===== src/rtl/pipe_ctrl_if.sv =====
// pipe_ctrl_if -- hazard-detect inputs and pipeline-steering outputs shared
// between the pipeline controller and the datapath.
//   id_rs1/id_rs2, id_use1/id_use2 : source regs of the instruction in IF/ID
//   ex_rd, ex_wen                  : destination of the instruction in EX
//   pc_en, ifid_en, ifid_flush     : PC advance, IF/ID load, IF/ID clear
//   ex_bubble                      : NOP insertion into EX
// master = controller side, slave = datapath side.
interface pipe_ctrl_if #(
   parameter int RAW = 5
);
   logic [RAW-1:0] id_rs1;
   logic [RAW-1:0] id_rs2;
   logic           id_use1;
   logic           id_use2;
   logic [RAW-1:0] ex_rd;
   logic           ex_wen;
   logic           pc_en;
   logic           ifid_en;
   logic           ifid_flush;
   logic           ex_bubble;

   modport master (
      input  id_rs1, id_rs2, id_use1, id_use2, ex_rd, ex_wen,
      output pc_en, ifid_en, ifid_flush, ex_bubble
   );

   modport slave (
      output id_rs1, id_rs2, id_use1, id_use2, ex_rd, ex_wen,
      input  pc_en, ifid_en, ifid_flush, ex_bubble
   );
endinterface


===== src/rtl/pipe_ctrl.sv =====
// pipe_ctrl -- in-order pipeline controller: RAW-hazard stall, orderly
// drain-to-halt and active/stall performance counters.
// Ports:
//   clk, rst (async, active-low)
//   start     : launch/relaunch from IDLE or HALT
//   halt_req  : orderly stop (wins over hazard and over start)
//   step      : single-step in HALT, only when PIPE_CTRL_STEP_EN is defined
//   bus       : pipe_ctrl_if.master (hazard inputs, steering outputs)
//   busy, halted, cycle_cnt, stall_cnt : status and counters
// Optional feature macro: PIPE_CTRL_STEP_EN (adds the step input).
// Steering outputs are combinational so a hazard bubbles EX in the same cycle.
module pipe_ctrl #(
   parameter int RAW       = 5,
   parameter int CW        = 16,
   parameter int STALL_CYC = 2,
   parameter int DRAIN_CYC = 3
) (
   input  logic          clk,
   input  logic          rst,
   input  logic          start,
   input  logic          halt_req,
`ifdef PIPE_CTRL_STEP_EN
   input  logic          step,
`endif
   pipe_ctrl_if.master   bus,
   output logic          busy,
   output logic          halted,
   output logic [CW-1:0] cycle_cnt,
   output logic [CW-1:0] stall_cnt
);

   typedef enum logic [2:0] {IDLE, RUN, STALL, DRAIN, HALT} state_t;

   state_t         state, next_state;
   logic [2:0]     hold, next_hold;
   logic [RAW-1:0] rs1, rs2, rd;
   logic           hazard;
   logic           pc_c, ifid_c, flush_c, bub_c;
   logic           clr_cnt;
   logic           step_pulse;

   assign rs1 = bus.id_rs1;
   assign rs2 = bus.id_rs2;
   assign rd  = bus.ex_rd;

   // r0 is hardwired zero, so a write to it never creates a dependency.
   assign hazard = bus.ex_wen && (rd != '0) &&
                   ((bus.id_use1 && (rs1 == rd)) || (bus.id_use2 && (rs2 == rd)));

   always_comb begin
      next_state = state;
      next_hold  = hold;
      pc_c       = 1'b0;
      ifid_c     = 1'b0;
      flush_c    = 1'b0;
      bub_c      = 1'b0;
      clr_cnt    = 1'b0;
      step_pulse = 1'b0;
      case (state)
         IDLE, HALT: begin
            if (start) begin
               flush_c    = 1'b1;
               clr_cnt    = 1'b1;
               next_state = RUN;
            end
`ifdef PIPE_CTRL_STEP_EN
            else if (state == HALT && step) begin
               pc_c       = 1'b1;
               ifid_c     = 1'b1;
               step_pulse = 1'b1;
            end
`endif
         end
         RUN, STALL: begin
            if (halt_req) begin
               // First drain cycle: flush IF/ID and bubble EX, PC frozen.
               ifid_c  = 1'b1;
               flush_c = 1'b1;
               bub_c   = 1'b1;
               if (DRAIN_CYC == 1) begin
                  next_state = HALT;
                  next_hold  = 3'd0;
               end else begin
                  next_state = DRAIN;
                  next_hold  = 3'(DRAIN_CYC - 1);
               end
            end else if (state == RUN) begin
               if (hazard) begin
                  bub_c = 1'b1;
                  if (STALL_CYC > 1) begin
                     next_state = STALL;
                     next_hold  = 3'(STALL_CYC - 1);
                  end
               end else begin
                  pc_c   = 1'b1;
                  ifid_c = 1'b1;
               end
            end else begin
               bub_c = 1'b1;
               if (hold <= 3'd1) begin
                  next_state = RUN;
                  next_hold  = 3'd0;
               end else begin
                  next_hold = hold - 3'd1;
               end
            end
         end
         DRAIN: begin
            ifid_c  = 1'b1;
            flush_c = 1'b1;
            bub_c   = 1'b1;
            if (hold <= 3'd1) begin
               next_state = HALT;
               next_hold  = 3'd0;
            end else begin
               next_hold = hold - 3'd1;
            end
         end
         default: begin
            next_state = IDLE;
            next_hold  = 3'd0;
         end
      endcase
   end

   // Gate with rst so start seen during reset cannot leak a flush pulse.
   assign bus.pc_en      = rst & pc_c;
   assign bus.ifid_en    = rst & ifid_c;
   assign bus.ifid_flush = rst & flush_c;
   assign bus.ex_bubble  = rst & bub_c;

   assign busy   = (state == RUN) || (state == STALL) || (state == DRAIN);
   assign halted = (state == HALT);

   always_ff @(posedge clk or negedge rst) begin
      if (!rst) begin
         state     <= IDLE;
         hold      <= 3'd0;
         cycle_cnt <= '0;
         stall_cnt <= '0;
      end else begin
         state <= next_state;
         hold  <= next_hold;
         if (clr_cnt) begin
            cycle_cnt <= '0;
            stall_cnt <= '0;
         end else begin
            if ((busy || step_pulse) && (cycle_cnt != '1))
               cycle_cnt <= cycle_cnt + 1'b1;
            // Drain bubbles are not stalls; the halt-request cycle itself is.
            if (bub_c && (state != DRAIN) && (stall_cnt != '1))
               stall_cnt <= stall_cnt + 1'b1;
         end
      end
   end

endmodule


===== src/flat_wrapper.sv =====
// flat-port wrapper written by rule: the top's interface ports become plain ports
module pipe_ctrl_flat 
#(
   parameter int RAW       = 5,
   parameter int CW        = 16,
   parameter int STALL_CYC = 2,
   parameter int DRAIN_CYC = 3
)
  (clk, rst, start, halt_req, busy, halted, cycle_cnt, stall_cnt, bus_id_rs1, bus_id_rs2, bus_id_use1, bus_id_use2, bus_ex_rd, bus_ex_wen, bus_pc_en, bus_ifid_en, bus_ifid_flush, bus_ex_bubble);
  pipe_ctrl_if #(.RAW(RAW)) bus_i ();
  input  logic clk;
  input  logic rst;
  input  logic start;
  input  logic halt_req;
  output logic busy;
  output logic halted;
  output logic [CW-1:0] cycle_cnt;
  output logic [CW-1:0] stall_cnt;
  input wire logic [$bits(bus_i.id_rs1)-1:0] bus_id_rs1;
  input wire logic [$bits(bus_i.id_rs2)-1:0] bus_id_rs2;
  input wire logic [$bits(bus_i.id_use1)-1:0] bus_id_use1;
  input wire logic [$bits(bus_i.id_use2)-1:0] bus_id_use2;
  input wire logic [$bits(bus_i.ex_rd)-1:0] bus_ex_rd;
  input wire logic [$bits(bus_i.ex_wen)-1:0] bus_ex_wen;
  output wire logic [$bits(bus_i.pc_en)-1:0] bus_pc_en;
  output wire logic [$bits(bus_i.ifid_en)-1:0] bus_ifid_en;
  output wire logic [$bits(bus_i.ifid_flush)-1:0] bus_ifid_flush;
  output wire logic [$bits(bus_i.ex_bubble)-1:0] bus_ex_bubble;
  assign bus_i.id_rs1 = bus_id_rs1;
  assign bus_i.id_rs2 = bus_id_rs2;
  assign bus_i.id_use1 = bus_id_use1;
  assign bus_i.id_use2 = bus_id_use2;
  assign bus_i.ex_rd = bus_ex_rd;
  assign bus_i.ex_wen = bus_ex_wen;
  assign bus_pc_en = bus_i.pc_en;
  assign bus_ifid_en = bus_i.ifid_en;
  assign bus_ifid_flush = bus_i.ifid_flush;
  assign bus_ex_bubble = bus_i.ex_bubble;
  pipe_ctrl #(.RAW(RAW), .CW(CW), .STALL_CYC(STALL_CYC), .DRAIN_CYC(DRAIN_CYC)) u_core (.clk(clk), .rst(rst), .start(start), .halt_req(halt_req), .bus(bus_i), .busy(busy), .halted(halted), .cycle_cnt(cycle_cnt), .stall_cnt(stall_cnt));
endmodule

===== config.mk =====
export PLATFORM = asap7
export DESIGN_NAME = pipe_ctrl_flat
export DESIGN_NICKNAME = d
export VERILOG_FILES = /design/src/rtl/pipe_ctrl_if.sv /design/src/rtl/pipe_ctrl.sv /design/src/flat_wrapper.sv
export SDC_FILE = /design/constraint.sdc
export NUM_CORES = 1
export LEC_CHECK = 0
export ABC_CLOCK_PERIOD_IN_PS = 740
export BUFFER_PORTS_ARGS = -buffer_cell BUFx2_ASAP7_75t_R
export CAP_MARGIN = 20
export CORE_UTILIZATION = 30
export CORNER = TC
export CTS_CLUSTER_SIZE = 30
export DETAILED_ROUTE_END_ITERATION = 8
export SYNTH_ARGS = -nofsm -noshare
export SYNTH_HDL_FRONTEND = slang
export SYNTH_SLANG_ARGS = --single-unit

===== constraint.sdc =====
# times in ps, capacitances in fF
create_clock -name clk -period 740 [get_ports clk]
set_clock_uncertainty 15 [all_clocks]
set_input_delay 37 -clock clk [delete_from_list [all_inputs] [get_ports clk]]
set_output_delay 37 -clock clk [all_outputs]
set_load 2 [all_outputs]

# Word-level counts from Yosys, hierarchy flattened
# Index checks and enable logic that the tools add are counted.
# Widths: inputs -> output; s select.
# totals
ff_bits	38
input_bits	22
out_inout_bits	38
wordCells	74
# op_classes
n_addsub	3
magnitude_cmp	1
eq_ne	13
mux	30
bitwise_logic	5
n_reduce_logical	18
# ops
op	count
$mux 16	4
$add 16x1->16 const B	2
$ne 16x16->1 const B	2
$mux 3	10
$pmux 3 s3	2
$mux 1	11
$eq 5x5->1	2
$logic_and 1x1->1	7
$eq 3x2->1 const B	2
$reduce_bool 5->1	1
$and 1x1->1	4
$ne 4x2->1 const B	1
$ne 4x3->1 const B	1
$pmux 1 s2	2
$reduce_and 4->1	1
$reduce_bool 2->1	2
$reduce_or 2->1	2
$eq 3x1->1 const B	1
$eq 3x3->1 const B	1
$le 3x1->1 const B	1
$logic_not 3->1	1
$logic_or 1x1->1	3
$ne 3x2->1 const B	1
$pmux 1 s3	1
other kinds (5)	5

# Longest topological paths before layout
# Gate-level depths: netlist of run 1.
# logic_depth
word_depth	12
ltp_mapped	9
depth_no_buf	7

# Least setup slack after synthesis of run 1
# OpenSTA, ideal clock, no wires.
# synth_timing
path_kind	register to register
from	reg u_core.stall_cnt[0]
to	reg u_core.stall_cnt[13]
setup_time_ps	20.0
arrival_ps	356.8
required_time_ps	705.0
setup_slack_ps	348.3
stages_incl_launch_ff	8
n_path_buf	0
period_less_slack_ps	391.7
path_cell_list	DFFASRHQNx1 -> OR3x2 -> OR4x1 -> OR5x2 -> OR2x6 -> OR4x1 -> OAI21x1 -> AND3x2
# synth_between
elab_chain_cells	3
# synth_lines
item	line_no	source
start: declaration	pipe_ctrl.sv:29	output logic [CW-1:0] stall_cnt
start signal: assignment	pipe_ctrl.sv:152	stall_cnt <= stall_cnt + 1'b1;
$add 16x1->16 / $ne 16x16->1 (equally long branches)	pipe_ctrl.sv:152, pipe_ctrl.sv:151	
$mux 16 / $logic_and 1x1->1 (equally long branches)	pipe_ctrl.sv:151	if (bub_c && (state != DRAIN) && (stall_cnt != '1))
$mux 16 / $reduce_bool 2->1 (equally long branches)	n/a	
# Several ways; a longest one is shown, not always the timed one. The select of a mux whose other input is x is not followed.
# A chain may end at the register's enable or synchronous reset.

# Final worst setup path of run 1
# Ends and elaborated chain as after synthesis.

==> run_results.csv, run 1 <==
group,metric,value,unit
yosys,yosys_warnings,1,
global_routing,grt_overflow,0,
die,io_pins,60,
worst_setup_path,startpoint_type,"flip-flop",
timing,clock.fmax,2.43,GHz
final_layout,multi_input_comb_area,20.1,um^2
worst_setup_path,path_buf_inv,0,
placement,place.gp.congestion,0.526,
timing,worst_pin_slew,194,ps
timing,rsz0062_at_grt,"false",
final_layout,fill_cells,610,
clock_tree,cts_tree,"done",
timing,drv_slew,0,
die,start_util,30.9,%
yosys,yosysUniqueCellTypes,32,
placement,place_hpwl,594,um
power_and_ir_drop,leakage,34.5,nW
die,die_y,13.1,um
clock_tree,h-tree-depth,2,
detailed_routing,ant_nets,0,
detailed_routing,dr.pass1.iters,2,
final_layout,final_nets,410,
clock_tree,clk_latency,56,ps
global_routing,grt_max_degree,43,
yosys,synth.avg_cell_area,0.128,um^2
worst_setup_path,slowest_delay,74,ps
timing,period_needed,412,ps
worst_setup_path,reg2reg_depth,7,
worst_setup_path,critPathMaxFanout,6,
timing,period_share,55.6,%
clock_tree,ctsResizeCount,0,
worst_setup_path,r2r_slack,328,ps
clock_tree,clockBufferDepth,2,
clock_tree,cts.clk_slew.worst_paths,22,ps
placement,portBuffers,59,
yosys,ys_seq_elements,38,
clock_tree,cts.sinks,38,
worst_setup_path,crit_top_cell,"OR4x1",
yosys,synth_top_area_cell,"DFFASRHQNx1",
detailed_routing,wl_per_cell,1.64,um
yosys,synthTopCellsByArea,"DFFASRHQNx1 39%, AO21x1 6.4%, OA21x2 6.3%",
die,die_x,13.1,um
global_routing,grt_use_total,5.71,%
global_routing,grt_first_pass_wirelength,1250,um
clock_tree,cts_buffers,5,
power_and_ir_drop,ir_drop,2.43,mV
run_status,status,"finished, violations left",
detailed_routing,drt-total-wl,768,um
detailed_routing,via_per_inst,6.12,
final_layout,antennaDiodeCount,0,
job,cap_violations,0,
detailed_routing,drtIter0Drc,43,
worst_setup_path,arrival,435,ps
die,dieArea,172,um^2
clock_tree,cts_root_buf,"BUFx4",
yosys,synth_top_area_share,39.0,%
yosys,synthCells,290,
min_path,hp-class,"input pin to async pin",
die,rows,40,
final_layout,drive_gt1_share,35.3,%
final_layout,regArea,14.4,um^2
timing,holdWs,-4.78,ps
final_layout,area_delta_synth_final,23.1,%
worst_setup_path,cp_top_family,"simple AND/OR/NAND/NOR gates",
worst_setup_path,crit_path_top_delay_cell,"DFFASRHQNx1",
detailed_routing,drc_errors,0,
timing,finalHoldViolations,6,
worst_setup_path,worstReg2RegEnd,"u_core.stall_cnt[13]$_DFFE_PN0P_",
power_and_ir_drop,pwr_density_cell,5620,mW/mm^2
yosys,yosysSeqAreaShare,39.0,%
run_status,violations,"negative hold slack",
worst_setup_path,crit_type,"flip-flop to flip-flop",
worst_setup_path,critPathRequiredTime,764,ps
die,core-area,120,um^2
timing,max_slew_margin,39.5,%
global_routing,grt_pass1_vias,2772,
clock_tree,ctsHoldBuffers,1,
worst_setup_path,worstSetupEndpointType,"flip-flop",
timing,finalSetupViolCount,0,
worst_setup_path,rr_startpoint,"u_core.stall_cnt[0]$_DFFE_PN0P_",
detailed_routing,vias,2866,
timing,finalSetupTns,0,ps
worst_setup_path,worstPathCellList,"OR3x2, OR4x1, OR5x2, OR2x6, OR4x1, OAI21x1, AND3x2",
yosys,netlist_area,37.0,um^2
clock_tree,postCtsSetupRepairBufs,0,
## registers in the layout, summed over array words and instances, names as in the netlist
signal	flops
u_core.hold	3
u_core.cycle_cnt	16
u_core.stall_cnt	16
u_core.state	3
## how the worst max path moves through the flow
stage / endpoint / startpoint / cells after the start / slack, ps
6_report: u_core.stall_cnt[13]$_DFFE_PN0P_ / u_core.stall_cnt[0]$_DFFE_PN0P_ / 7 / 328
4_1_cts: u_core.stall_cnt[13]$_DFFE_PN0P_ / u_core.stall_cnt[0]$_DFFE_PN0P_ / 7 / 330
5_1_grt: u_core.stall_cnt[13]$_DFFE_PN0P_ / u_core.stall_cnt[0]$_DFFE_PN0P_ / 7 / 322
3_5_place_dp: u_core.stall_cnt[13]$_DFFE_PN0P_ / u_core.stall_cnt[0]$_DFFE_PN0P_ / 7 / 331
3_3_place_gp: u_core.stall_cnt[13]$_DFFE_PN0P_ / u_core.stall_cnt[0]$_DFFE_PN0P_ / 7 / 335
2_1_floorplan: u_core.stall_cnt[13]$_DFFE_PN0P_ / u_core.stall_cnt[0]$_DFFE_PN0P_ / 7 / 348
## cell usage in the layout (no fill, tap or decap), types with 2 or more instances in the layout
master       instances
AND2x2              17
AND3x1              14
AND4x1               3
AO21x1              27
AO32x1               2
AOI21x1              6
BUFx2               62
BUFx4                5
DFFASRHQNx1         38
INVx1               45
NAND2x1             19
NOR2x1              11
OA211x2              5
OA21x2              23
OAI21x1             14
OR2x2                7
OR3x1               22
OR4x1                5
OR5x1                2
TIEHIx1             38
XNOR2x2             11
## cell type report
type,count,area share [%]
Tie cell,38,3.65
Sequential cell,38,31.6
Clock buffer,7,1.44
Timing Repair Buffer,60,9.61
Multi-Input combinational cell,199,44.1
Tap cell,80,5.12
Inverter,46,4.45
## power breakdown
part | leakage (nW) | total [W] | internal [W] | switching (W)
combinational | 28.1 | 0.000147 | 0.0000668 | 0.0000799
clock | 0.733 | 0.0000341 | 0.0000149 | 0.0000191
sequential | 5.66 | 0.0000749 | 0.0000590 | 0.0000159
## routing by layer
metal,GRT usage (%),vias to the layer above,share of wire (%),routed length (um)
M3,11.4,138,48,367
M2,12.0,1563,38,295
M5,1.69,0,3.3,25
M6,0,0,0,0
M7,0,-,0,0
M1,-,1138,-,-
M4,2.94,27,11,81
## logic make-up (layout without fill, tap and decap cells)
family,Yosys count,after routing,synth area share [%]
AO/OA/AOI/OAI,81,81,22.9
buffers and inverters,52,113,6.66
other,1,38,0.118
XOR/XNOR,11,11,4.77
flip-flops,38,38,39.0
AND/OR/NAND/NOR,106,106,26.3
adder cells (fa/ha/maj),1,1,0.355
## cell usage after synthesis
library cell and instances:
OA21x2 23, DFFASRHQNx1 38, NAND2x1 19, AOI21x1 6, OR2x2 7, OR3x2 1, BUFx2 6, AO32x1 2
AND3x2 1, MAJx2 1, AO22x1 1, AND3x1 14, OR5x2 1, AO221x1 1, INVx2 1, OR3x1 22
OR4x1 5, AOI22x1 1, OA211x2 5, XNOR2x2 11, OR5x1 2, NOR3x1 1, INVx1 45, AND4x1 3
OA222x2 1, OAI21x1 14, TIEHIx1 1, AND5x1 1, OR2x6 1, AND2x2 17, AO21x1 27, NOR2x1 11
## stage by stage
| stage | setup slack (ps) | utilization [%] | cells | power, W | instance area (um^2) |
|---|---|---|---|---|---|
| after global placement | 335 | 37.5 | 460 | 0.000222 | 44.8 |
| final | 328 | 38.1 | 468 | 0.000256 | 45.5 |
| after floorplan | 348 | - | 327 | 0.000196 | 38.6 |
| after CTS | 330 | 38.1 | 468 | 0.000258 | 45.5 |
| after detailed placement | 331 | 37.5 | 460 | 0.000224 | 44.8 |
| after global routing | 322 | 38.1 | 468 | 0.000268 | 45.5 |
(Power assumes the default switching activity.)
==> run 2, diff against run 1 <==
- ABC_CLOCK_PERIOD_IN_PS: 740 -> 430
- clock period: 740 -> 430 ps (I/O delays scaled with it)
==> run 2 against run 1 <==
- the run now ends clean
- count of clock-buffer cells in the layout is 1 lower
- clock power increased by 99%
- cell area is 1.7% higher
- fmax increased by 4.8%
- critical path type unchanged
- largest power group unchanged
- highest routed layer unchanged
==> run_results.csv, run 2 (synthesis results as in run 1) <==
group,metric,value,unit
run_status,status,"complete, no violations",
die,rows,40,
timing,rsz0062_at_grt,"false",
die,start_util,30.9,%
power_and_ir_drop,pwr_density_cell,9820,mW/mm^2
clock_tree,clockBufferDepth,2,
worst_setup_path,rr_startpoint,"u_core.stall_cnt[0]$_DFFE_PN0P_",
die,die_x,13.1,um
detailed_routing,via_per_inst,6.13,
clock_tree,cts_root_buf,"BUFx4",
placement,portBuffers,59,
final_layout,fill_cells,647,
power_and_ir_drop,seqPwrFrac,27.9,%
power_and_ir_drop,finalPower,0.000455,W
final_layout,antennaDiodeCount,0,
worst_setup_path,critPathRequiredTime,456,ps
global_routing,grt_first_pass_wirelength,1260,um
detailed_routing,vias,2920,
die,io_pins,60,
power_and_ir_drop,p_int,0.000252,W
power_and_ir_drop,swShare,44.6,%
clock_tree,h-tree-depth,2,
worst_setup_path,startpoint_type,"flip-flop",
timing,final.setup.worst_slack,37.2,ps
final_layout,finalInstanceArea,46.3,um^2
timing,clock.fmax,2.55,GHz
placement,pre_cts_slack,36.1,ps
placement,place.gp.congestion,0.526,
clock_tree,postCtsSetupRepairBufs,0,
worst_setup_path,critPathMaxFanout,6,
global_routing,grt_busiest_layer,"M2",
power_and_ir_drop,ir_drop,4.60,mV
timing,drv_slew,0,
worst_setup_path,crit_path_top_delay_cell,"DFFASRHQNx1",
clock_tree,cts.clk_slew.worst_paths,25,ps
detailed_routing,ant_nets,0,
worst_setup_path,crit_type,"flip-flop to flip-flop",
timing,period_share,91.3,%
timing,finalSetupTns,0,ps
final_layout,final_nets,417,
placement,place_area,45.2,um^2
power_and_ir_drop,switching_power,0.000203,W
timing,worst_pin_slew,131,ps
clock_tree,ctsResizeCount,0,
clock_tree,cts_tree,"done",
min_path,hp-class,"input pin to async pin",
detailed_routing,wl_per_cell,1.62,um
die,dieArea,172,um^2
worst_setup_path,worstSetupEndpointType,"flip-flop",
clock_tree,cts_buffers,5,
global_routing,use_m2,12.8,%
power_and_ir_drop,combPwrFrac,57.2,%
worst_setup_path,worstPathCellList,"OR3x2, OR4x1, OR5x2, OR2x6, OR4x1, OAI21x1, AND3x2",
timing,period_needed,393,ps
detailed_routing,drc_errors,0,
placement,place_hpwl,597,um
global_routing,grt_overflow,0,
worst_setup_path,cp_top_family,"simple AND/OR/NAND/NOR gates",
clock_tree,ctsHoldBuffers,3,
clock_tree,cts.sinks,38,
clock_tree,clk_latency,56,ps
job,cap_violations,0,
final_layout,final_common_cell,"BUFx2",
detailed_routing,dr.pass1.iters,2,
worst_setup_path,arrival,419,ps
final_layout,final_cell_mix,"62 x BUFx2, 45 x INVx1, 38 x DFFASRHQNx1, 38 x TIEHIx1, 27 x AO21x1",
timing,max_slew_margin,59.2,%
power_and_ir_drop,leakage,35.7,nW
die,core-area,120,um^2
final_layout,area_delta_synth_final,25.2,%
worst_setup_path,r2r_slack,37,ps
power_and_ir_drop,p_clk_share,14.9,%
worst_setup_path,crit_top_cell,"OR4x1",
global_routing,grt_max_degree,39,
timing,finalSetupViolCount,0,
timing,finalHoldViolations,0,
final_layout,drive_gt1_share,36.6,%
global_routing,grtUsagem4,2.61,%
detailed_routing,drtIter0Drc,64,
worst_setup_path,startpoint,"u_core.stall_cnt[0]$_DFFE_PN0P_",
worst_setup_path,path_buf_inv,0,
final_layout,reg.largest.list,"u_core.cycle_cnt (16), u_core.stall_cnt (16)",
global_routing,grtUsagem3,11.0,%
worst_setup_path,slowest_delay,75,ps
detailed_routing,drt-total-wl,772,um
global_routing,grt_use_total,5.64,%
die,die_y,13.1,um
global_routing,grt_pass1_vias,2737,
-- run 2: changes by cell type in the layout (fill, tap and decap cells not counted) --
cell and delta:
INVx3 +2, BUFx8 +1, BUFx3 +5
-- run 2: tightest hold or removal path, cell delays in order --
cell and delay (ps):
BUFx2 14, BUFx2 23, BUFx3 60
-- run 2: area by class of cell --
class	instances	area, um^2	share of cell area [%]
tap	80	2.33	5.04
inverter	46	2.03	4.38
sequential	38	14.4	31.1
clock buffer	6	0.685	1.48
timing repair buffer	67	4.96	10.7
multi-input combinational	199	20.1	43.4
tie	38	1.66	3.59
clock inverter	2	0.146	0.315
-- run 2: worst paths after layout --
check,end,cells past startpoint
min reg2reg,u_core.stall_cnt[9]$_DFFE_PN0P_,1
max reg2reg,u_core.stall_cnt[13]$_DFFE_PN0P_,7
max in group asynchronous,u_core.stall_cnt[8]$_DFFE_PN0P_,3
max,u_core.stall_cnt[13]$_DFFE_PN0P_,7
min,u_core.cycle_cnt[1]$_DFFE_PN0P_,3
min in group clk,u_core.hold[0]$_DFFE_PN0P_,4
-- run 2: layer usage --
layer | wire [um] | up-vias
M3 | 361 | 133
M2 | 315 | 1608
M7 | 0 | -
M5 | 15 | 0
M1 | - | 1153
M4 | 79 | 26
M6 | 0 | 0
-- run 2: stage by stage --
step | std cells | hold slack [ps] | util, %
floorplan | 327 | -14.7 | -
global placement | 465 | 45.3 | 37.8
detailed placement | 465 | 47.3 | 37.8
CTS | 476 | 9.34 | 38.7
global route | 476 | 12.4 | 38.7
finish | 476 | 9.51 | 38.7
-- run 2: power groups by stage --
| stage | combinational [W] | sequential [W] | clock (W) |
|---|---|---|---|
| 6_report | 0.000260 | 0.000127 | 0.0000679 |
| 4_1_cts | 0.000262 | 0.000127 | 0.0000697 |
| 3_3_place_gp | 0.000260 | 0.000129 | 0 |
| 5_1_grt | 0.000275 | 0.000129 | 0.0000727 |
| 2_1_floorplan | 0.000214 | 0.000122 | 0 |
| 3_5_place_dp | 0.000261 | 0.000129 | 0 |
==> run 3, diff against run 2 <==
- CORE_UTILIZATION: 30 -> 55
- PLACE_DENSITY: unset -> 0.81
==> run 3 against run 2 <==
- sequential cell count unchanged
- non-clock buffer count unchanged
- final cell count down 4.2%
- combinational power down 2%
- sequential share of layout area up 0.41 points
- routed wire length down 8.7%
- hold slack worse by 2.3 ps
- count of clock-buffer cells in the layout up 1
- core utilization up 30 points
- first-iteration DRC count up 9.4%
- global-route usage up 3.3 points
- clock power up 0.7%
- critical path type unchanged
- highest routed layer unchanged
==> run_results.csv, run 3 (synthesis results as in run 1) <==
group,metric,value,unit
power_and_ir_drop,leakage,35.6,nW
final_layout,reg.largest.list,"u_core.cycle_cnt (16), u_core.stall_cnt (16)",
timing,clock.fmax,2.55,GHz
placement,place_hpwl,555,um
timing,finalSetupViolCount,0,
final_layout,final_common_cell,"BUFx2",
global_routing,grt_overflow,0,
detailed_routing,vias,2934,
global_routing,grt_pass1_vias,2773,
clock_tree,cts_root_buf,"BUFx2",
worst_setup_path,critPathRequiredTime,457,ps
worst_setup_path,slowest_delay,78,ps
clock_tree,cts.sinks,38,
die,dieArea,104,um^2
timing,finalHoldViolations,0,
placement,place.gp.congestion,0.564,
clock_tree,clockBufferDepth,2,
global_routing,grt_use_total,8.91,%
worst_setup_path,critPathMaxFanout,6,
detailed_routing,wl_per_cell,1.55,um
worst_setup_path,arrival,420,ps
detailed_routing,drc_errors,0,
min_path,hp-class,"input pin to async pin",
timing,period_share,91.2,%
clock_tree,cts_tree,"done",
global_routing,grtUsagem4,3.63,%
worst_setup_path,worstPathCellList,"OR3x2, OR4x1, OR5x2, OR2x6, OR4x1, OAI21x1, AND3x2",
power_and_ir_drop,ir_drop,2.80,mV
timing,drv_slew,0,
final_layout,drive_gt1_share,36.6,%
timing,period_needed,392,ps
die,io_pins,60,
timing,worst_pin_slew,170,ps
worst_setup_path,crit_type,"flip-flop to flip-flop",
final_layout,final_core_util,69.2,%
global_routing,grt_first_pass_wirelength,1200,um
global_routing,grt_max_degree,39,
worst_setup_path,cp_top_family,"simple AND/OR/NAND/NOR gates",
detailed_routing,dr.pass1.iters,3,
die,die_y,10.2,um
timing,max_slew_margin,47.0,%
power_and_ir_drop,swShare,44.3,%
worst_setup_path,worstSetupEndpointType,"flip-flop",
power_and_ir_drop,combPwrFrac,56.5,%
worst_setup_path,path_buf_inv,0,
timing,rsz0062_at_grt,"false",
timing,finalSetupTns,0,ps
global_routing,grtUsagem3,17.6,%
final_layout,area_delta_synth_final,23.5,%
final_layout,fill_cells,400,
detailed_routing,via_per_inst,6.43,
detailed_routing,drtIter0Drc,70,
die,rows,30,
final_layout,final_nets,417,
detailed_routing,drt-total-wl,705,um
power_and_ir_drop,seqPwrFrac,28.4,%
worst_setup_path,crit_path_top_delay_cell,"DFFASRHQNx1",
detailed_routing,ant_nets,0,
clock_tree,ctsResizeCount,0,
final_layout,final_cell_mix,"69 x BUFx2, 45 x INVx1, 38 x DFFASRHQNx1, 38 x TIEHIx1, 27 x AO21x1",
die,die_x,10.2,um
power_and_ir_drop,pwr_density_cell,9910,mW/mm^2
die,start_util,56.0,%
power_and_ir_drop,p_clk_share,15.1,%
clock_tree,cts_buffers,5,
run_status,status,"complete, no violations",
die,core-area,66.0,um^2
power_and_ir_drop,switching_power,0.000201,W
clock_tree,clk_latency,55,ps
global_routing,grt_busiest_layer,"M2",
worst_setup_path,startpoint_type,"flip-flop",
global_routing,use_m2,19.5,%
job,cap_violations,0,
placement,portBuffers,59,
clock_tree,h-tree-depth,2,
worst_setup_path,crit_top_cell,"OR4x1",
final_layout,antennaDiodeCount,0,
clock_tree,cts.clk_slew.worst_paths,39,ps
power_and_ir_drop,p_int,0.000252,W
run 3: worst paths after layout:
kind / start / end / slack, ps / depth (start not counted)
max in group asynchronous: rst / u_core.stall_cnt[6]$_DFFE_PN0P_ / 309 / 4
hold / removal: rst / u_core.stall_cnt[1]$_DFFE_PN0P_ / 7 / 3
setup reg to reg: u_core.stall_cnt[0]$_DFFE_PN0P_ / u_core.stall_cnt[13]$_DFFE_PN0P_ / 38 / 7
hold reg to reg: u_core.stall_cnt[9]$_DFFE_PN0P_ / u_core.stall_cnt[9]$_DFFE_PN0P_ / 43 / 1
setup / recovery: u_core.stall_cnt[0]$_DFFE_PN0P_ / u_core.stall_cnt[13]$_DFFE_PN0P_ / 38 / 7
min in group clk: halt_req / u_core.hold[0]$_DFFE_PN0P_ / 12 / 4
run 3: per-stage QoR:
stage / cells / cell area (um^2) / setup WS [ps] / hold WS [ps] / total power, W
after floorplan: 327 / 38.6 / 38.3 / -14.7 / 0.000337
after global placement: 443 / 44.5 / 41.9 / 45.2 / 0.000383
after detailed placement: 443 / 44.5 / 39.9 / 45.6 / 0.000386
after CTS: 456 / 45.7 / 38.5 / 10.5 / 0.000453
after global routing: 456 / 45.7 / 31.4 / 10.6 / 0.000471
final: 456 / 45.7 / 37.7 / 7.26 / 0.000453
run 3: power groups by stage:
stage / registers [W] / logic, W / clock network, W
floorplan: 0.000122 / 0.000214 / 0
global placement: 0.000130 / 0.000253 / 0
detailed placement: 0.000131 / 0.000254 / 0
CTS: 0.000128 / 0.000256 / 0.0000690
global route: 0.000130 / 0.000269 / 0.0000718
finish: 0.000128 / 0.000256 / 0.0000684
run 3: worst min-delay path: cells and delay by family:
kind,cells,cell delay (ps)
buf+inv,3,97
run 3: what timing repair did:
item,in CTS,in global routing
endpoints found under the hold margin,40,0
setup buffers,0,0
hold buffers,5,0
run 3: layer usage:
layer	part of all wire (%)	wire length [um]
M6	0	0
M3	48	337
M5	4.1	29
M4	12	83
M2	36	255
M7	0	0
run 3: cell type report:
class / count / area (um^2) / area share [%]
Clock buffer: 7 / 0.773 / 1.69
Clock inverter: 1 / 0.0729 / 0.160
Inverter: 46 / 2.03 / 4.44
Multi-Input combinational cell: 199 / 20.1 / 43.9
Sequential cell: 38 / 14.4 / 31.5
Tap cell: 60 / 1.75 / 3.83
Tie cell: 38 / 1.66 / 3.64
Timing Repair Buffer: 67 / 4.93 / 10.8
